--- src/rtl/calc_req_driver.sv ---
// Request engine for one calc1_top port: queues operations, serialises op1/op2, returns the response.
// Optional WAIT-state watchdog enabled by defining CALC_REQ_TIMEOUT_EN.
module calc_req_driver #(
  parameter int unsigned FIFO_DEPTH     = 4,
  parameter int unsigned TIMEOUT_CYCLES = 64
) (
  input  logic                          c_clk,
  input  logic                          reset,
  input  logic                          in_valid,
  output logic                          in_ready,
  input  logic [3:0]                    in_cmd,
  input  logic [31:0]                   in_op1,
  input  logic [31:0]                   in_op2,
  output logic [3:0]                    req_cmd_out,
  output logic [31:0]                   req_data_out,
  input  logic [1:0]                    out_resp,
  input  logic [31:0]                   out_data,
  output logic                          rsp_valid,
  input  logic                          rsp_ready,
  output logic [3:0]                    rsp_cmd,
  output logic [1:0]                    rsp_resp,
  output logic [31:0]                   rsp_data,
  output logic                          busy,
  output logic [$clog2(FIFO_DEPTH):0]   fifo_count
);

  localparam int unsigned AW = $clog2(FIFO_DEPTH);
  localparam int unsigned CW = AW + 1;

  typedef struct packed {
    logic [3:0]  cmd;
    logic [31:0] op1;
    logic [31:0] op2;
  } op_t;

  typedef enum logic [2:0] {S_IDLE, S_OP1, S_OP2, S_WAIT, S_HOLD} state_t;

  op_t           mem [FIFO_DEPTH];
  op_t           head;
  op_t           cur;
  logic [AW-1:0] wr_ptr;
  logic [AW-1:0] rd_ptr;
  logic [CW-1:0] count_d;
  logic          push;
  logic          pop;
  logic          timeout;
  state_t        state;
  state_t        state_d;

  logic [3:0]    req_cmd_d;
  logic [31:0]   req_data_d;
  logic          rsp_valid_d;
  logic [3:0]    rsp_cmd_d;
  logic [1:0]    rsp_resp_d;
  logic [31:0]   rsp_data_d;

  assign push = in_valid && in_ready;
  assign pop  = (state == S_IDLE) && (fifo_count != '0);
  assign head = mem[rd_ptr];

  always_comb begin
    count_d = fifo_count;
    unique case ({push, pop})
      2'b10:   count_d = fifo_count + CW'(1);
      2'b01:   count_d = fifo_count - CW'(1);
      default: count_d = fifo_count;
    endcase
  end

  // Queue storage carries no reset; validity is tracked by the pointers.
  always_ff @(posedge c_clk) begin
    if (push) mem[wr_ptr] <= '{cmd: in_cmd, op1: in_op1, op2: in_op2};
  end

  always_ff @(posedge c_clk or negedge reset) begin
    if (!reset) begin
      wr_ptr <= '0;
      rd_ptr <= '0;
      cur    <= '0;
    end else begin
      if (push) wr_ptr <= wr_ptr + AW'(1);
      if (pop) begin
        rd_ptr <= rd_ptr + AW'(1);
        cur    <= head;
      end
    end
  end

`ifdef CALC_REQ_TIMEOUT_EN
  localparam int unsigned TW = $clog2(TIMEOUT_CYCLES + 1);
  logic [TW-1:0] tmo_cnt;

  // Counts WAIT cycles; held at zero everywhere else so each WAIT entry starts fresh.
  always_ff @(posedge c_clk or negedge reset) begin
    if (!reset)               tmo_cnt <= '0;
    else if (state != S_WAIT) tmo_cnt <= '0;
    else                      tmo_cnt <= tmo_cnt + TW'(1);
  end

  assign timeout = (state == S_WAIT) && (tmo_cnt == TW'(TIMEOUT_CYCLES - 1));
`else
  assign timeout = 1'b0;
`endif

  always_ff @(posedge c_clk or negedge reset) begin
    if (!reset) state <= S_IDLE;
    else        state <= state_d;
  end

  always_comb begin
    state_d = state;
    unique case (state)
      S_IDLE:  if (pop) state_d = (head.cmd != 4'd0) ? S_OP1 : S_HOLD;
      S_OP1:   state_d = S_OP2;
      S_OP2:   state_d = S_WAIT;
      S_WAIT:  if ((out_resp != 2'd0) || timeout) state_d = S_HOLD;
      S_HOLD:  if (rsp_ready) state_d = S_IDLE;
      default: state_d = S_IDLE;
    endcase
  end

  // Next values of the registered outputs; a real response beats a same-cycle timeout.
  always_comb begin
    req_cmd_d   = 4'd0;
    req_data_d  = 32'd0;
    rsp_valid_d = rsp_valid;
    rsp_cmd_d   = rsp_cmd;
    rsp_resp_d  = rsp_resp;
    rsp_data_d  = rsp_data;
    unique case (state)
      S_IDLE: begin
        if (pop && (head.cmd == 4'd0)) begin
          rsp_valid_d = 1'b1;
          rsp_cmd_d   = 4'd0;
          rsp_resp_d  = 2'd0;
          rsp_data_d  = 32'd0;
        end
      end
      S_OP1: begin
        req_cmd_d  = cur.cmd;
        req_data_d = cur.op1;
      end
      S_OP2: req_data_d = cur.op2;
      S_WAIT: begin
        if (out_resp != 2'd0) begin
          rsp_valid_d = 1'b1;
          rsp_cmd_d   = cur.cmd;
          rsp_resp_d  = out_resp;
          rsp_data_d  = out_data;
        end else if (timeout) begin
          rsp_valid_d = 1'b1;
          rsp_cmd_d   = cur.cmd;
          rsp_resp_d  = 2'b11;
          rsp_data_d  = 32'hDEAD_BEEF;
        end
      end
      S_HOLD:  if (rsp_ready) rsp_valid_d = 1'b0;
      default: ;
    endcase
  end

  always_ff @(posedge c_clk or negedge reset) begin
    if (!reset) begin
      req_cmd_out  <= '0;
      req_data_out <= '0;
      rsp_valid    <= 1'b0;
      rsp_cmd      <= '0;
      rsp_resp     <= '0;
      rsp_data     <= '0;
      busy         <= 1'b0;
      fifo_count   <= '0;
      in_ready     <= 1'b1;
    end else begin
      req_cmd_out  <= req_cmd_d;
      req_data_out <= req_data_d;
      rsp_valid    <= rsp_valid_d;
      rsp_cmd      <= rsp_cmd_d;
      rsp_resp     <= rsp_resp_d;
      rsp_data     <= rsp_data_d;
      busy         <= (state_d != S_IDLE);
      fifo_count   <= count_d;
      in_ready     <= (count_d != CW'(FIFO_DEPTH));
    end
  end

endmodule

--- config.mk ---
export PLATFORM = asap7
export DESIGN_NAME = calc_req_driver
export DESIGN_NICKNAME = d
export VERILOG_FILES = /design/src/rtl/calc_req_driver.sv
export SDC_FILE = /design/constraint.sdc
export NUM_CORES = 1
export LEC_CHECK = 0
export ABC_CLOCK_PERIOD_IN_PS = 754
export BUFFER_PORTS_ARGS = -buffer_cell BUFx4_ASAP7_75t_R
export CAP_MARGIN = 0
export CORE_MARGIN = 1
export CORE_UTILIZATION = 64
export CORNER = BC
export DETAILED_ROUTE_END_ITERATION = 10
export GPL_ROUTABILITY_DRIVEN = 0
export GPL_TIMING_DRIVEN = 0
export MAX_ROUTING_LAYER = M5
export PLACE_DENSITY = 0.87
export SLEW_MARGIN = 20
export SYNTH_ARGS = -nofsm -noshare
export SYNTH_HDL_FRONTEND = slang
export SYNTH_SLANG_ARGS = --single-unit
--- constraint.sdc ---
# times in ps, capacitances in fF
create_clock -name c_clk -period 754 [get_ports c_clk]
set_input_delay 113.1 -clock c_clk [delete_from_list [all_inputs] [get_ports c_clk]]
set_output_delay 113.1 -clock c_clk [all_outputs]
set_load 5 [all_outputs]
# Word-level counts from Yosys, hierarchy flattened

Memories as Yosys holds them, arrays and structs flattened.
Index checks and enable logic that the tools add are counted.

Add/sub/neg operators: 4
Multipliers: 0
Div/mod/pow operators: 0
Magnitude comparators: 0
Eq/ne operators: 10
Shift operators: 0
Multiplexer cells: 23
Bitwise gates (word level): 0
Reduce and logical (&&, ||, !) cells: 13

Operator list:

| operator              | count |
|---|---|
| $pmux W32 S2          | 2 |
| $mux W32              | 2 |
| $pmux W3 S5           | 1 |
| $mux W3               | 4 |
| $mux W4               | 3 |
| $reduce_bool A3 Y1    | 3 |
| $pmux W4 S2           | 1 |
| $eq A3 B2 Y1 const B  | 2 |
| $pmux W3 S2           | 1 |
| $mux W1               | 5 |
| $add A2 B1 Y2 const B | 2 |
| $logic_not A4 Y1      | 1 |
| $mux W2               | 2 |
| $ne A2 B2 Y1 const B  | 2 |
| $pmux W2 S2           | 1 |
| $reduce_and A4 Y1     | 1 |
| $reduce_bool A2 Y1    | 2 |
| $reduce_bool A4 Y1    | 1 |
| $add A3 B1 Y3 const B | 1 |
| $eq A3 B1 Y1 const B  | 1 |
| $eq A3 B3 Y1 const B  | 1 |
| $logic_and A1 B1 Y1   | 3 |
| $logic_not A3 Y1      | 1 |
| $ne A3 B3 Y1 const B  | 1 |
| 6 further kinds       | 6 |

Register bits: 155
Latch bits: 0
Memory bits (writable): 272
Memory bits (read-only): 0
Output and inout bits: 80
Word-level logic and storage cells: 66
Memories: 1

Memories:

| memory | depth | width | rd ports | clocked after memory_dff | write ports | RTL line | text |
|---|---|---|---|---|---|---|---|
| mem    | 4     | 68    | 1        | 0                        | 1           | 38       | `op_t mem [FIFO_DEPTH];` |

# Logic depth before layout (Yosys ltp)

Gate-level depths: netlist of run 1.
An unclocked memory read counts as a cell.

Depth after elaboration: 6
Depth in mapped cells: 11

# Worst setup path after synthesis of run 1

OpenSTA, ideal clock, no wires.

Path kind: reg-to-reg
From: reg fifo_count[1]
To: reg in_ready
Arrival: 264.9 ps
Required time: 739.3 ps
Slack: 474.4 ps
Stages on the path, launching flop included: 11
Path buffers: 2
Cell sequence: DFFASRHQNx1 -> AND3x1 -> OR2x2 -> BUFx2 -> BUFx2 -> OR2x2 -> FAx1 -> OA21x2 -> AO32x1 -> XNOR2x2 -> AO21x1

Longest elaborated chain between the ends: 5

Ends and longest elaborated chain:

| element                                                               | RTL line | text |
|---|---|---|
| start, declared                                                       | 24       | `output logic [$clog2(FIFO_DEPTH):0] fifo_count` |
| start signal, assigned                                                | 181      | `fifo_count <= count_d;` |
| parallel branches: the longest is 3 deep, another holds $sub A3 B1 Y3 | n/a      |  |
| $pmux W3 S2 *                                                         | 63       | `unique case ({push, pop})` |
| $ne A3 B3 Y1 *                                                        | 182      | `in_ready <= (count_d != CW'(FIFO_DEPTH));` |
| end signal, assigned                                                  | 182      |  |
| end, declared                                                         | 10       | `output logic in_ready,` |

Mark *: on every way between the ends.
A chain may end at the register's enable or synchronous reset.

# Worst setup path in the final report of run 1

From: reg state[0]
To: reg in_ready

Longest elaborated chain between the ends: 5

Ends and longest elaborated chain:

| element                                             | RTL line | text |
|---|---|---|
| start, declared                                     | 47       | `state_t state;` |
| start signal, assigned                              | 107      | `else state <= state_d;` |
| $logic_not A3 Y1 *                                  | 58       | `assign pop = (state == S_IDLE) && (fifo_count != '0);` |
| $logic_and A1 B1 Y1 *                               | 58       |  |
| $eq A2 B1 Y1 / $eq A2 B2 Y1 (equally long branches) | 63       |  |
| $pmux W3 S2 *                                       | 63       |  |
| $ne A3 B3 Y1 *                                      | 182      |  |

Every way passes the cells marked *; elsewhere a longest branch is shown, timed or not.

==> results.sh, run 1 <==
export IMPL_fin_tns_setup_ps=0
export IMPL_rsz0062_at_grt="false"
export IMPL_wl_m2_mm=2.033
export IMPL_die_width_um=22.33
export IMPL_cp_buffers_inverters=3
export IMPL_core_area_sq_um=411.2
export IMPL_critPathMostFrequentCell="BUFx2_ASAP7_75t_R"
export IMPL_p_per_area_nw_per_um2=15750
export IMPL_arr_time_crit_path_ps=377
export IMPL_grt_start_max_net_pins=62
export IMPL_wl_m3_mm=3.079
export IMPL_post_synth_top_area_cell="DFFHQNx1_ASAP7_75t_R"
export IMPL_timing_max_cap_violations=0
export IMPL_die_y_um=22.33
export IMPL_status="finished, final reports clean"
export IMPL_via_count=18673
export IMPL_remaining_drc_errors=0
export IMPL_dr_first_iter_drc_count=560
export IMPL_timing_critical_path_max_delay_family="buffers and inverters"
export IMPL_timing_max_slew_rel_slack_pct=61.42
export IMPL_detail_route_wirelength_mm=6.311
export IMPL_finish_net_count=2355
export IMPL_detail_route_first_pass_iterations=4
export IMPL_critical_path_cell_chain="BUFx2 > NAND3x1 > OR2x2 > BUFx2 > BUFx2 > OR2x2 > FAx1 > OA21x2 > AO32x1 > XNOR2x2 > AO21x1"
export IMPL_cp_data_required_time_ps=817
export IMPL_io_pins=186
export IMPL_cts_tree="built"
export IMPL_final_util_pct=74.62
export IMPL_clkSlewWorstSetupHoldPaths_ps=13
export IMPL_synth_area_per_inst_sq_um=0.1423
export IMPL_core_rowCount=75
export IMPL_m4RoutedLength_um=963
export IMPL_cts_hold_fix_buffers=0
export IMPL_syn_cell_area_sq_um=264.6
export IMPL_count_of_buffers_inserted_at_the_top_level_ports=185
export IMPL_die_area_sq_um=498.8
export IMPL_ff_latch_area_sq_um=138.1
export IMPL_setup_viol_count_final=0
export IMPL_postRouteAntennaNets=0
export IMPL_synthesis_yosys_warnings=1
export IMPL_first_global_vias=17000
export IMPL_grtUsageTotal_pct=19.85
export IMPL_clk_root_buffer_cell="BUFx4_ASAP7_75t_R"
export IMPL_worst_skew_pair_late_latency_ps=78
export IMPL_yosysUniqueCellTypes=28
export IMPL_layout_worst_path_cycle_share_pct=41.70
export IMPL_sequential_cell_area_fraction_in_the_yosys_report_pct=52.18
export IMPL_hold_viol_final=0
export IMPL_synth_async_sr_flop_share_pct=36.30
export IMPL_worst_ir_drop_vdd_v=0.004564
export IMPL_synth_area_leaders="DFFHQNx1_ASAP7_75t_R 30%, DFFASRHQNx1_ASAP7_75t_R 22%, AO21x1_ASAP7_75t_R 11%, NOR2x1_ASAP7_75t_R 8.7%, NAND2x1_ASAP7_75t_R 4.3%"
export IMPL_cpPeakStageDelay_ps=38
export IMPL_grt_first_pass_wirelength_mm=9.561
export IMPL_total_area_of_multi_input_combinational_cells_sq_um=109.6
export IMPL_post_synthesis_sequential_element_count=427
export IMPL_finalCriticalPeriod_ps=314.4
export IMPL_synth_top_cells_by_count="337 x AO21x1_ASAP7_75t_R, 272 x DFFHQNx1_ASAP7_75t_R, 263 x NOR2x1_ASAP7_75t_R"
export IMPL_synthCells=1859
export IMPL_setup_worst_path_class="flip-flop to flip-flop"
export IMPL_cell_with_the_largest_stage_delay_on_the_worst_path="DFFASRHQNx1_ASAP7_75t_R"
export IMPL_place_area_sq_um=295.2
export IMPL_clkSinkCount=427
export IMPL_area_delta_synth_final_pct=15.95
export IMPL_leakage_nw=166.1
export IMPL_synth_top_area_share_pct=29.97
export IMPL_cts_setup_buffers=0
export IMPL_grt_ovfl_total=0
export IMPL_n_antenna_cell=0
export IMPL_final_design_area_no_fill_sq_um=306.8
export IMPL_worst_setup_path_end_kind="flip-flop"
export IMPL_initial_core_util_pct=64.36
export IMPL_least_margin_pin_slew_ps=123.4
export IMPL_layout_cell_share_with_drive_strength_beyond_1_pct=27.21
export IMPL_worstHoldPathType="flip-flop to flip-flop"
export IMPL_dp_hpwl_mm=4.588
export IMPL_post_cts_resized=0
export IMPL_cts_max_path_buffers=3
export IMPL_fill_cells=1969
export IMPL_synth_main_ff_cell="DFFHQNx1_ASAP7_75t_R"
export IMPL_clock_tree_htree_level_count=2
export IMPL_post_synth_top_count_cell="AO21x1_ASAP7_75t_R"
export IMPL_crit_path_max_fanout=10
export IMPL_timing_critical_path_from_type="flip-flop"
export IMPL_post_place_ws_ps=448.0
export IMPL_peak_clock_frequency_supported_by_timing_mhz=3181
export IMPL_routed_via_density=7.678
export IMPL_clock_skew_ps=6.314
export IMPL_wirelength_per_cell_um=2.595
export IMPL_numCtsBuffers=46
export IMPL_final_max_slew_violation_count=0
export IMPL_setup_slack_ps=439.6
==> cell families after synthesis <==
family,Yosys count,synth area share [%]
AND/OR/NAND/NOR,582,19.51
other,1,0.01653
adder cells (fa/ha/maj),1,0.07714
buffers and inverters,283,6.381
XOR/XNOR,7,0.4243
AO/OA/AOI/OAI,558,21.42
flip-flops,427,52.18
==> metrics by stage <==
step	total power, W	hold slack [ps]	cells
after CTS	0.004807	36.35	2432
after detailed placement	0.004152	38.40	2350
final	0.004832	36.34	2432
after global routing	0.004954	35.81	2432
after floorplan	0.003721	37.17	2013
after global placement	0.004119	38.63	2348
==> per-layer routing <==
metal / global-route usage (%) / vias to the layer above / share of wire [%]
M5: 4.060 / 0 / 3.7
M2: 35.14 / 10069 / 32
M1: - / 6782 / -
M3: 30.94 / 1600 / 49
M7: - / - / 0
M6: - / 0 / 0
M4: 4.613 / 222 / 15
==> placed cells by master, fill, tap and decap left out, drive strengths merged, types with 60 or more instances in the layout <==
cell type  netlist  routed
OA211           60      60
AO21           337     337
DFFASRHQN      155     155
DFFHQN         272     272
BUF            142     404
TIEHI            1     155
AND2            88      88
NAND2          131     131
NOR2           263     263
INV            141     148
==> sequential cells by signal, summed over array words and instances (netlist names) <==
signal and count:
mem 272, cur 68, req_data_out 32, rsp_data 32, req_cmd_out 4, rsp_cmd 4, fifo_count 3, state 3
rd_ptr 2, rsp_resp 2, wr_ptr 2, busy 1, in_ready 1, rsp_valid 1
==> worst paths after layout <==
kind                       cells after the start  slack [ps]                to  startpoint
max                                           11         440          in_ready    state[0]
min                                            1          36  req_data_out[31]     cur[31]
max reg2reg                                   11         440          in_ready    state[0]
min reg2reg                                    1          36  req_data_out[31]     cur[31]
max in group asynchronous                      2         598          in_ready       reset
min in group asynchronous                      1          46      rsp_data[22]       reset
==> report_power, final <==
| part | internal (W) | switching (W) |
|---|---|---|
| Sequential | 0.00160 | 0.000339 |
| Clock | 0.000372 | 0.000300 |
| Combinational | 0.00110 | 0.00112 |
==> cell type report <==
class,count,share of cell area [%]
Inverter,141,2.015
Buffer,142,3.488
Timing Repair Buffer,187,6.363
Clock buffer,75,3.640
Sequential cell,427,45.00
Tie cell,155,2.210
Clock inverter,7,0.1331
Tap cell,150,1.426
Multi-Input combinational cell,1148,35.72
No activity file was read; power rests on OpenSTA's default activity.
==> run 2: changes to the inputs <==
ABC_CLOCK_PERIOD_IN_PS = 330   (was 754)
CORE_UTILIZATION = 60   (was 64)
PLACE_DENSITY = 0.82   (was 0.87)
clock period = 330 ps   (was 754 ps; I/O delays follow)
==> run 2 against run 1 <==
Register-to-register slack lost 430 ps. Combinational power grew 130%. Final area grew 2.9%. Largest cell class unchanged.
==> results.sh, run 2 (synthesis gave the netlist of run 1 again) <==
export IMPL_setup_worst_path_class="flip-flop to flip-flop"
export IMPL_fin_tns_setup_ps=0
export IMPL_first_global_vias=17336
export IMPL_grt_start_max_net_pins=65
export IMPL_via_count=19095
export IMPL_commonest_cells_after_routing_fill_and_taps_aside="337 x AO21x1_ASAP7_75t_R, 272 x DFFHQNx1_ASAP7_75t_R, 269 x BUFx2_ASAP7_75t_R, 263 x NOR2x1_ASAP7_75t_R, 190 x BUFx4_ASAP7_75t_R"
export IMPL_least_margin_pin_slew_ps=109.1
export IMPL_clock_tree_htree_level_count=2
export IMPL_layout_commonest_cell="AO21x1_ASAP7_75t_R"
export IMPL_initial_core_util_pct=60.75
export IMPL_dp_hpwl_mm=4.646
export IMPL_detail_route_first_pass_iterations=5
export IMPL_regToRegSetupSlack_ps=11
export IMPL_worst_r2r_startpoint="state[0]"
export IMPL_timing_max_slew_rel_slack_pct=65.92
export IMPL_rsz0062_at_grt="false"
export IMPL_clock_skew_ps=6.273
export IMPL_largest_register_by_flop_count="mem"
export IMPL_core_rowCount=77
export IMPL_worst_ir_drop_vdd_v=0.01314
export IMPL_cp_data_required_time_ps=391
export IMPL_status="finished, final reports clean"
export IMPL_cell_with_the_largest_stage_delay_on_the_worst_path="DFFASRHQNx1_ASAP7_75t_R"
export IMPL_arr_time_crit_path_ps=380
export IMPL_cts_tree="built"
export IMPL_worst_skew_pair_late_latency_ps=77
export IMPL_detail_route_wirelength_mm=6.565
export IMPL_clk_root_buffer_cell="BUFx4_ASAP7_75t_R"
export IMPL_cts_max_path_buffers=3
export IMPL_numCtsBuffers=47
export IMPL_finalCriticalPeriod_ps=319.0
export IMPL_grt_ovfl_total=0
export IMPL_timing_critical_path_from="state[0]"
export IMPL_layout_worst_path_cycle_share_pct=96.67
export IMPL_timing_max_cap_violations=0
export IMPL_grt_first_pass_wirelength_mm=9.802
export IMPL_worst_setup_path_end_kind="flip-flop"
export IMPL_clkSinkCount=427
export IMPL_remaining_drc_errors=0
export IMPL_timing_critical_path_from_type="flip-flop"
export IMPL_crit_path_max_fanout=10
export IMPL_critPathMostFrequentCell="BUFx2_ASAP7_75t_R"
export IMPL_grtUsageTotal_pct=19.22
export IMPL_wirelength_per_cell_um=2.560
export IMPL_worstHoldPathType="primary input to flip-flop"
export IMPL_cts_setup_buffers=0
export IMPL_cpPeakStageDelay_ps=38
export IMPL_largest_register_ffs=272
export IMPL_final_max_slew_violation_count=0
export IMPL_dr_first_iter_drc_count=453
export IMPL_final_util_pct=72.51
export IMPL_postRouteAntennaNets=0
export IMPL_area_delta_synth_final_pct=19.36
export IMPL_reg_top3="mem (272), cur (68)"
export IMPL_die_width_um=23
export IMPL_p_per_area_nw_per_um2=35000
export IMPL_reg2reg_depth=11
export IMPL_io_pins=186
export IMPL_leakage_nw=171.1
export IMPL_n_antenna_cell=0
export IMPL_fill_cells=2130
export IMPL_clkSlewWorstSetupHoldPaths_ps=13
export IMPL_critical_path_cell_chain="BUFx2 > NAND3x1 > OR2x2 > BUFx2 > BUFx2 > OR2x2 > FAx1 > OA21x2 > AO32x1 > XNOR2x2 > AO21x1"
export IMPL_die_y_um=23
export IMPL_hold_viol_final=0
export IMPL_routed_via_density=7.447
export IMPL_peak_clock_frequency_supported_by_timing_mhz=3135
export IMPL_setup_viol_count_final=0
export IMPL_die_area_sq_um=529.0
export IMPL_layout_cell_share_with_drive_strength_beyond_1_pct=31.08
export IMPL_timing_hold_ws_ps=4.685
export IMPL_cp_endpoint="in_ready"
export IMPL_worstReg2RegEnd="in_ready"
export IMPL_finish_net_count=2479
export IMPL_count_of_buffers_inserted_at_the_top_level_ports=185
export IMPL_core_area_sq_um=435.6
run 2: cell count changes in the layout (fill, tap and decap cells not counted):
cell                previous run  this run
BUFx4_ASAP7_75t_R            191       190
INVx3_ASAP7_75t_R              3         0
BUFx2_ASAP7_75t_R            138       269
BUFx12_ASAP7_75t_R             4         0
BUFx5_ASAP7_75t_R              1         3
INVx2_ASAP7_75t_R              2         1
BUFx3_ASAP7_75t_R             19        20
BUFx4f_ASAP7_75t_R             1         4
run 2: area by class of cell:
cell class,instances,area [sq um],share of cell area (%)
flip-flops and latches,427,138.1,43.72
multi-input cells,1148,109.6,34.70
repair buffers,310,28.49,9.020
clock buffers,84,11.39,3.605
plain buffers,142,10.70,3.388
tie cells,155,6.780,2.147
inverters,141,6.182,1.957
well taps,154,4.491,1.422
clock inverters,3,0.1312,0.04155
run 2: worst min-delay path by stage:
stage	cells after the start	startpoint	to	slack, ps
6_report	3	in_op1[14]	mem[2][46]	5
5_1_grt	3	in_op1[28]	mem[1][60]	0.007
4_1_cts	3	in_cmd[0]	mem[0][64]	1
3_5_place_dp	1	cur[47]	req_data_out[15]	39
3_3_place_gp	1	cur[37]	req_data_out[5]	39
2_1_floorplan	0	reset	in_ready	24
run 2: through the flow:
| step | instances | worst slack (ps) | instance area [sq um] | total power (W) |
|---|---|---|---|---|
| after floorplan | 2013 | 50.36 | 271.3 | 0.008502 |
| after global placement | 2352 | 22.01 | 294.7 | 0.009418 |
| after detailed placement | 2354 | 20.02 | 295.4 | 0.009490 |
| after CTS | 2548 | 14.51 | 314.7 | 0.01099 |
| after global routing | 2564 | 4.649 | 315.8 | 0.01134 |
| final | 2564 | 10.99 | 315.8 | 0.01105 |
run 2: where the power goes:
part | total (W) | switching (W) | internal, W
clock | 0.00151 | 0.000677 | 0.000832
sequential | 0.00443 | 0.000781 | 0.00365
combinational | 0.00512 | 0.00258 | 0.00254
run 2: critical path: cells and delay by family (launching register included):
| family | cells | cell delay, ps |
|---|---|---|
| buf+inv | 3 | 83 |
| simple gates | 3 | 82 |
| compound gates | 3 | 56 |
| flops | 1 | 38 |
| xor+xnor | 1 | 22 |
| fa+ha+maj | 1 | 18 |
run 2: timing repair:
item / 4_1_cts / 5_1_grt
setup endpoints to repair: 0 / 0
gates resized for setup: 0 / 0
hold buffers: 107 / 16
endpoints found under the hold margin: 332 / 33
run 2: layer usage:
layer	global-route usage (%)	routed length (um)	vias up
M7	-	0	-
M3	30.43	3233	1441
M6	-	0	0
M5	3.631	233	0
M1	-	-	7034
M4	3.588	845	187
M2	34.52	2251	10433
==> run 3: changes to the inputs <==
ABC_CLOCK_PERIOD_IN_PS = 402   (was 330)
CORE_UTILIZATION = 64   (was 60)
PLACE_DENSITY = 0.87   (was 0.82)
SETUP_SLACK_MARGIN = 5.0   (was unset)
clock period = 402 ps   (was 330 ps; I/O delays follow)
==> run 3 against run 2 <==
Wire length down 3.2%. Critical endpoint unchanged. Highest routed layer unchanged. Hold slack got worse by 0.15 ps. Sequential share of layout area grew 0.62 points. Non-clock buffer count shrank 60. Global-route usage is 0.63 points higher. Final cell count is 2.7% lower. Die area is 5.7% lower. Count of clock-buffer cells in the layout shrank 9. Critical path type unchanged. Fmax increased by 1.2%. Flip-flop and latch count stayed put. Register-to-register slack gained 76 ps. Clock skew down 0.29 ps.
==> results.sh, run 3 (synthesis gave the netlist of run 1 again) <==
export IMPL_internal_cell_power_w=0.005766
export IMPL_status="finished, final reports clean"
export IMPL_layout_worst_path_cycle_share_pct=78.44
export IMPL_routed_via_density=7.596
export IMPL_p_sw_w=0.003309
export IMPL_wirelength_per_cell_um=2.547
export IMPL_cts_max_path_buffers=3
export IMPL_combPwrFrac_pct=46.1
export IMPL_detail_route_wirelength_mm=6.354
export IMPL_finish_net_count=2418
export IMPL_core_rowCount=75
export IMPL_grt_ovfl_total=0
export IMPL_cts_tree="built"
export IMPL_dp_hpwl_mm=4.588
export IMPL_cts_hold_fix_buffers=1
export IMPL_final_design_area_no_fill_sq_um=311.4
export IMPL_grt_first_pass_wirelength_mm=9.562
export IMPL_cp_data_required_time_ps=465
export IMPL_detail_route_first_pass_iterations=4
export IMPL_layout_commonest_cell="AO21x1_ASAP7_75t_R"
export IMPL_clkSlewWorstSetupHoldPaths_ps=13
export IMPL_numCtsBuffers=46
export IMPL_place_area_sq_um=295.2
export IMPL_timing_max_slew_rel_slack_pct=63.19
export IMPL_grt_start_max_net_pins=62
export IMPL_least_margin_pin_slew_ps=117.8
export IMPL_via_count=18951
export IMPL_largest_register_by_flop_count="mem"
export IMPL_worst_ir_drop_vdd_v=0.008912
export IMPL_core_area_sq_um=411.2
export IMPL_cts_setup_buffers=0
export IMPL_setup_worst_path_class="flip-flop to flip-flop"
export IMPL_p_per_area_nw_per_um2=29140
export IMPL_die_width_um=22.33
export IMPL_fin_tns_setup_ps=0
export IMPL_largest_register_ffs=272
export IMPL_postRouteAntennaNets=0
export IMPL_post_cts_resized=0
export IMPL_io_pins=186
export IMPL_first_global_vias=17007
export IMPL_clock_tree_htree_level_count=2
export IMPL_hold_viol_final=0
export IMPL_commonest_cells_after_routing_fill_and_taps_aside="337 x AO21x1_ASAP7_75t_R, 272 x DFFHQNx1_ASAP7_75t_R, 263 x NOR2x1_ASAP7_75t_R, 201 x BUFx2_ASAP7_75t_R, 191 x BUFx4_ASAP7_75t_R"
export IMPL_p_sw_share_pct=36.46
export IMPL_setup_viol_count_final=0
export IMPL_layout_cell_share_with_drive_strength_beyond_1_pct=29.17
export IMPL_reg2reg_depth=11
export IMPL_report_power_total_w=0.009076
export IMPL_clkSinkCount=427
export IMPL_worst_setup_path_end_kind="flip-flop"
export IMPL_leakage_nw=168.8
export IMPL_rsz0062_at_grt="false"
export IMPL_crit_path_max_fanout=10
export IMPL_n_antenna_cell=0
export IMPL_final_max_slew_violation_count=0
export IMPL_worstHoldPathType="primary input to async pin"
export IMPL_arr_time_crit_path_ps=378
export IMPL_timing_max_cap_violations=0
export IMPL_clk_root_buffer_cell="BUFx4_ASAP7_75t_R"
export IMPL_peak_clock_frequency_supported_by_timing_mhz=3171
export IMPL_power_clock_fraction_pct=13.9
export IMPL_worst_skew_pair_late_latency_ps=78
export IMPL_timing_hold_ws_ps=4.533
export IMPL_remaining_drc_errors=0
export IMPL_reg_top3="mem (272), cur (68)"
export IMPL_initial_core_util_pct=64.36
export IMPL_grtUsageTotal_pct=19.85
export IMPL_seqPwrFrac_pct=40.0
export IMPL_dr_first_iter_drc_count=524
export IMPL_finalCriticalPeriod_ps=315.3
export IMPL_die_y_um=22.33
export IMPL_clock_skew_ps=5.978
export IMPL_area_delta_synth_final_pct=17.69
export IMPL_die_area_sq_um=498.8
export IMPL_timing_critical_path_from_type="flip-flop"
export IMPL_count_of_buffers_inserted_at_the_top_level_ports=185
-- run 3: cell count changes in the layout (fill, tap and decap cells not counted) --
cell	delta
BUFx2_ASAP7_75t_R	-68
BUFx4_ASAP7_75t_R	+1
BUFx5_ASAP7_75t_R	-2
BUFx3_ASAP7_75t_R	-1
BUFx4f_ASAP7_75t_R	-3
INVx2_ASAP7_75t_R	+1
INVx3_ASAP7_75t_R	+3
BUFx12_ASAP7_75t_R	+4
-- run 3: area by class of cell --
cell class	instances	area, sq um
Buffer	142	10.70
Clock inverter	7	0.4082
Timing Repair Buffer	250	24.12
Inverter	141	6.182
Sequential cell	427	138.1
Tie cell	155	6.780
Multi-Input combinational cell	1148	109.6
Fill cell	1949	99.74
Clock buffer	75	11.17
Tap cell	150	4.374
-- run 3: power groups by stage --
| stage | clock network [W] | logic, W | registers (W) |
|---|---|---|---|
| final | 0.00126 | 0.00419 | 0.00363 |
| after detailed placement | 0 | 0.00412 | 0.00367 |
| after CTS | 0.00125 | 0.00414 | 0.00363 |
| after global placement | 0 | 0.00407 | 0.00366 |
| after floorplan | 0 | 0.00341 | 0.00357 |
| after global routing | 0.00131 | 0.00433 | 0.00367 |
-- run 3: stage by stage --
| step | cells | util [%] | setup slack [ps] |
|---|---|---|---|
| 2_1_floorplan | 2013 | - | 122.4 |
| 3_5_place_dp | 2350 | 71.81 | 96.05 |
| 3_3_place_gp | 2348 | 71.65 | 98.70 |
| 4_1_cts | 2433 | 74.64 | 92.27 |
| 5_1_grt | 2495 | 75.74 | 81.99 |
| 6_report | 2495 | 75.74 | 86.67 |
-- run 3: critical path, cell delays in order (launching register included) --
cell                     delay, ps
DFFASRHQNx1_ASAP7_75t_R         38
BUFx2_ASAP7_75t_R               23
NAND3x1_ASAP7_75t_R             29
OR2x2_ASAP7_75t_R               26
BUFx2_ASAP7_75t_R               25
BUFx2_ASAP7_75t_R               32
OR2x2_ASAP7_75t_R               24
FAx1_ASAP7_75t_R                18
OA21x2_ASAP7_75t_R              20
AO32x1_ASAP7_75t_R              23
XNOR2x2_ASAP7_75t_R             22
AO21x1_ASAP7_75t_R              12
-- run 3: worst paths after layout --
check / from / end / slack (ps)
max in group asynchronous: reset / in_ready / 289
worst max-delay path: state[0] / in_ready / 87
worst min register to register: cur[31] / req_data_out[31] / 35
worst max register to register: state[0] / in_ready / 87
worst min-delay path: reset / rsp_data[22] / 5
min in group c_clk: in_op2[30] / mem[1][30] / 5
-- run 3: metal layers --
layer / global-route usage [%] / routed length, um
M2: 35.15 / 2037
M3: 30.94 / 3116
M4: 4.605 / 978
M5: 4.060 / 222
M6: - / 0
M7: - / 0
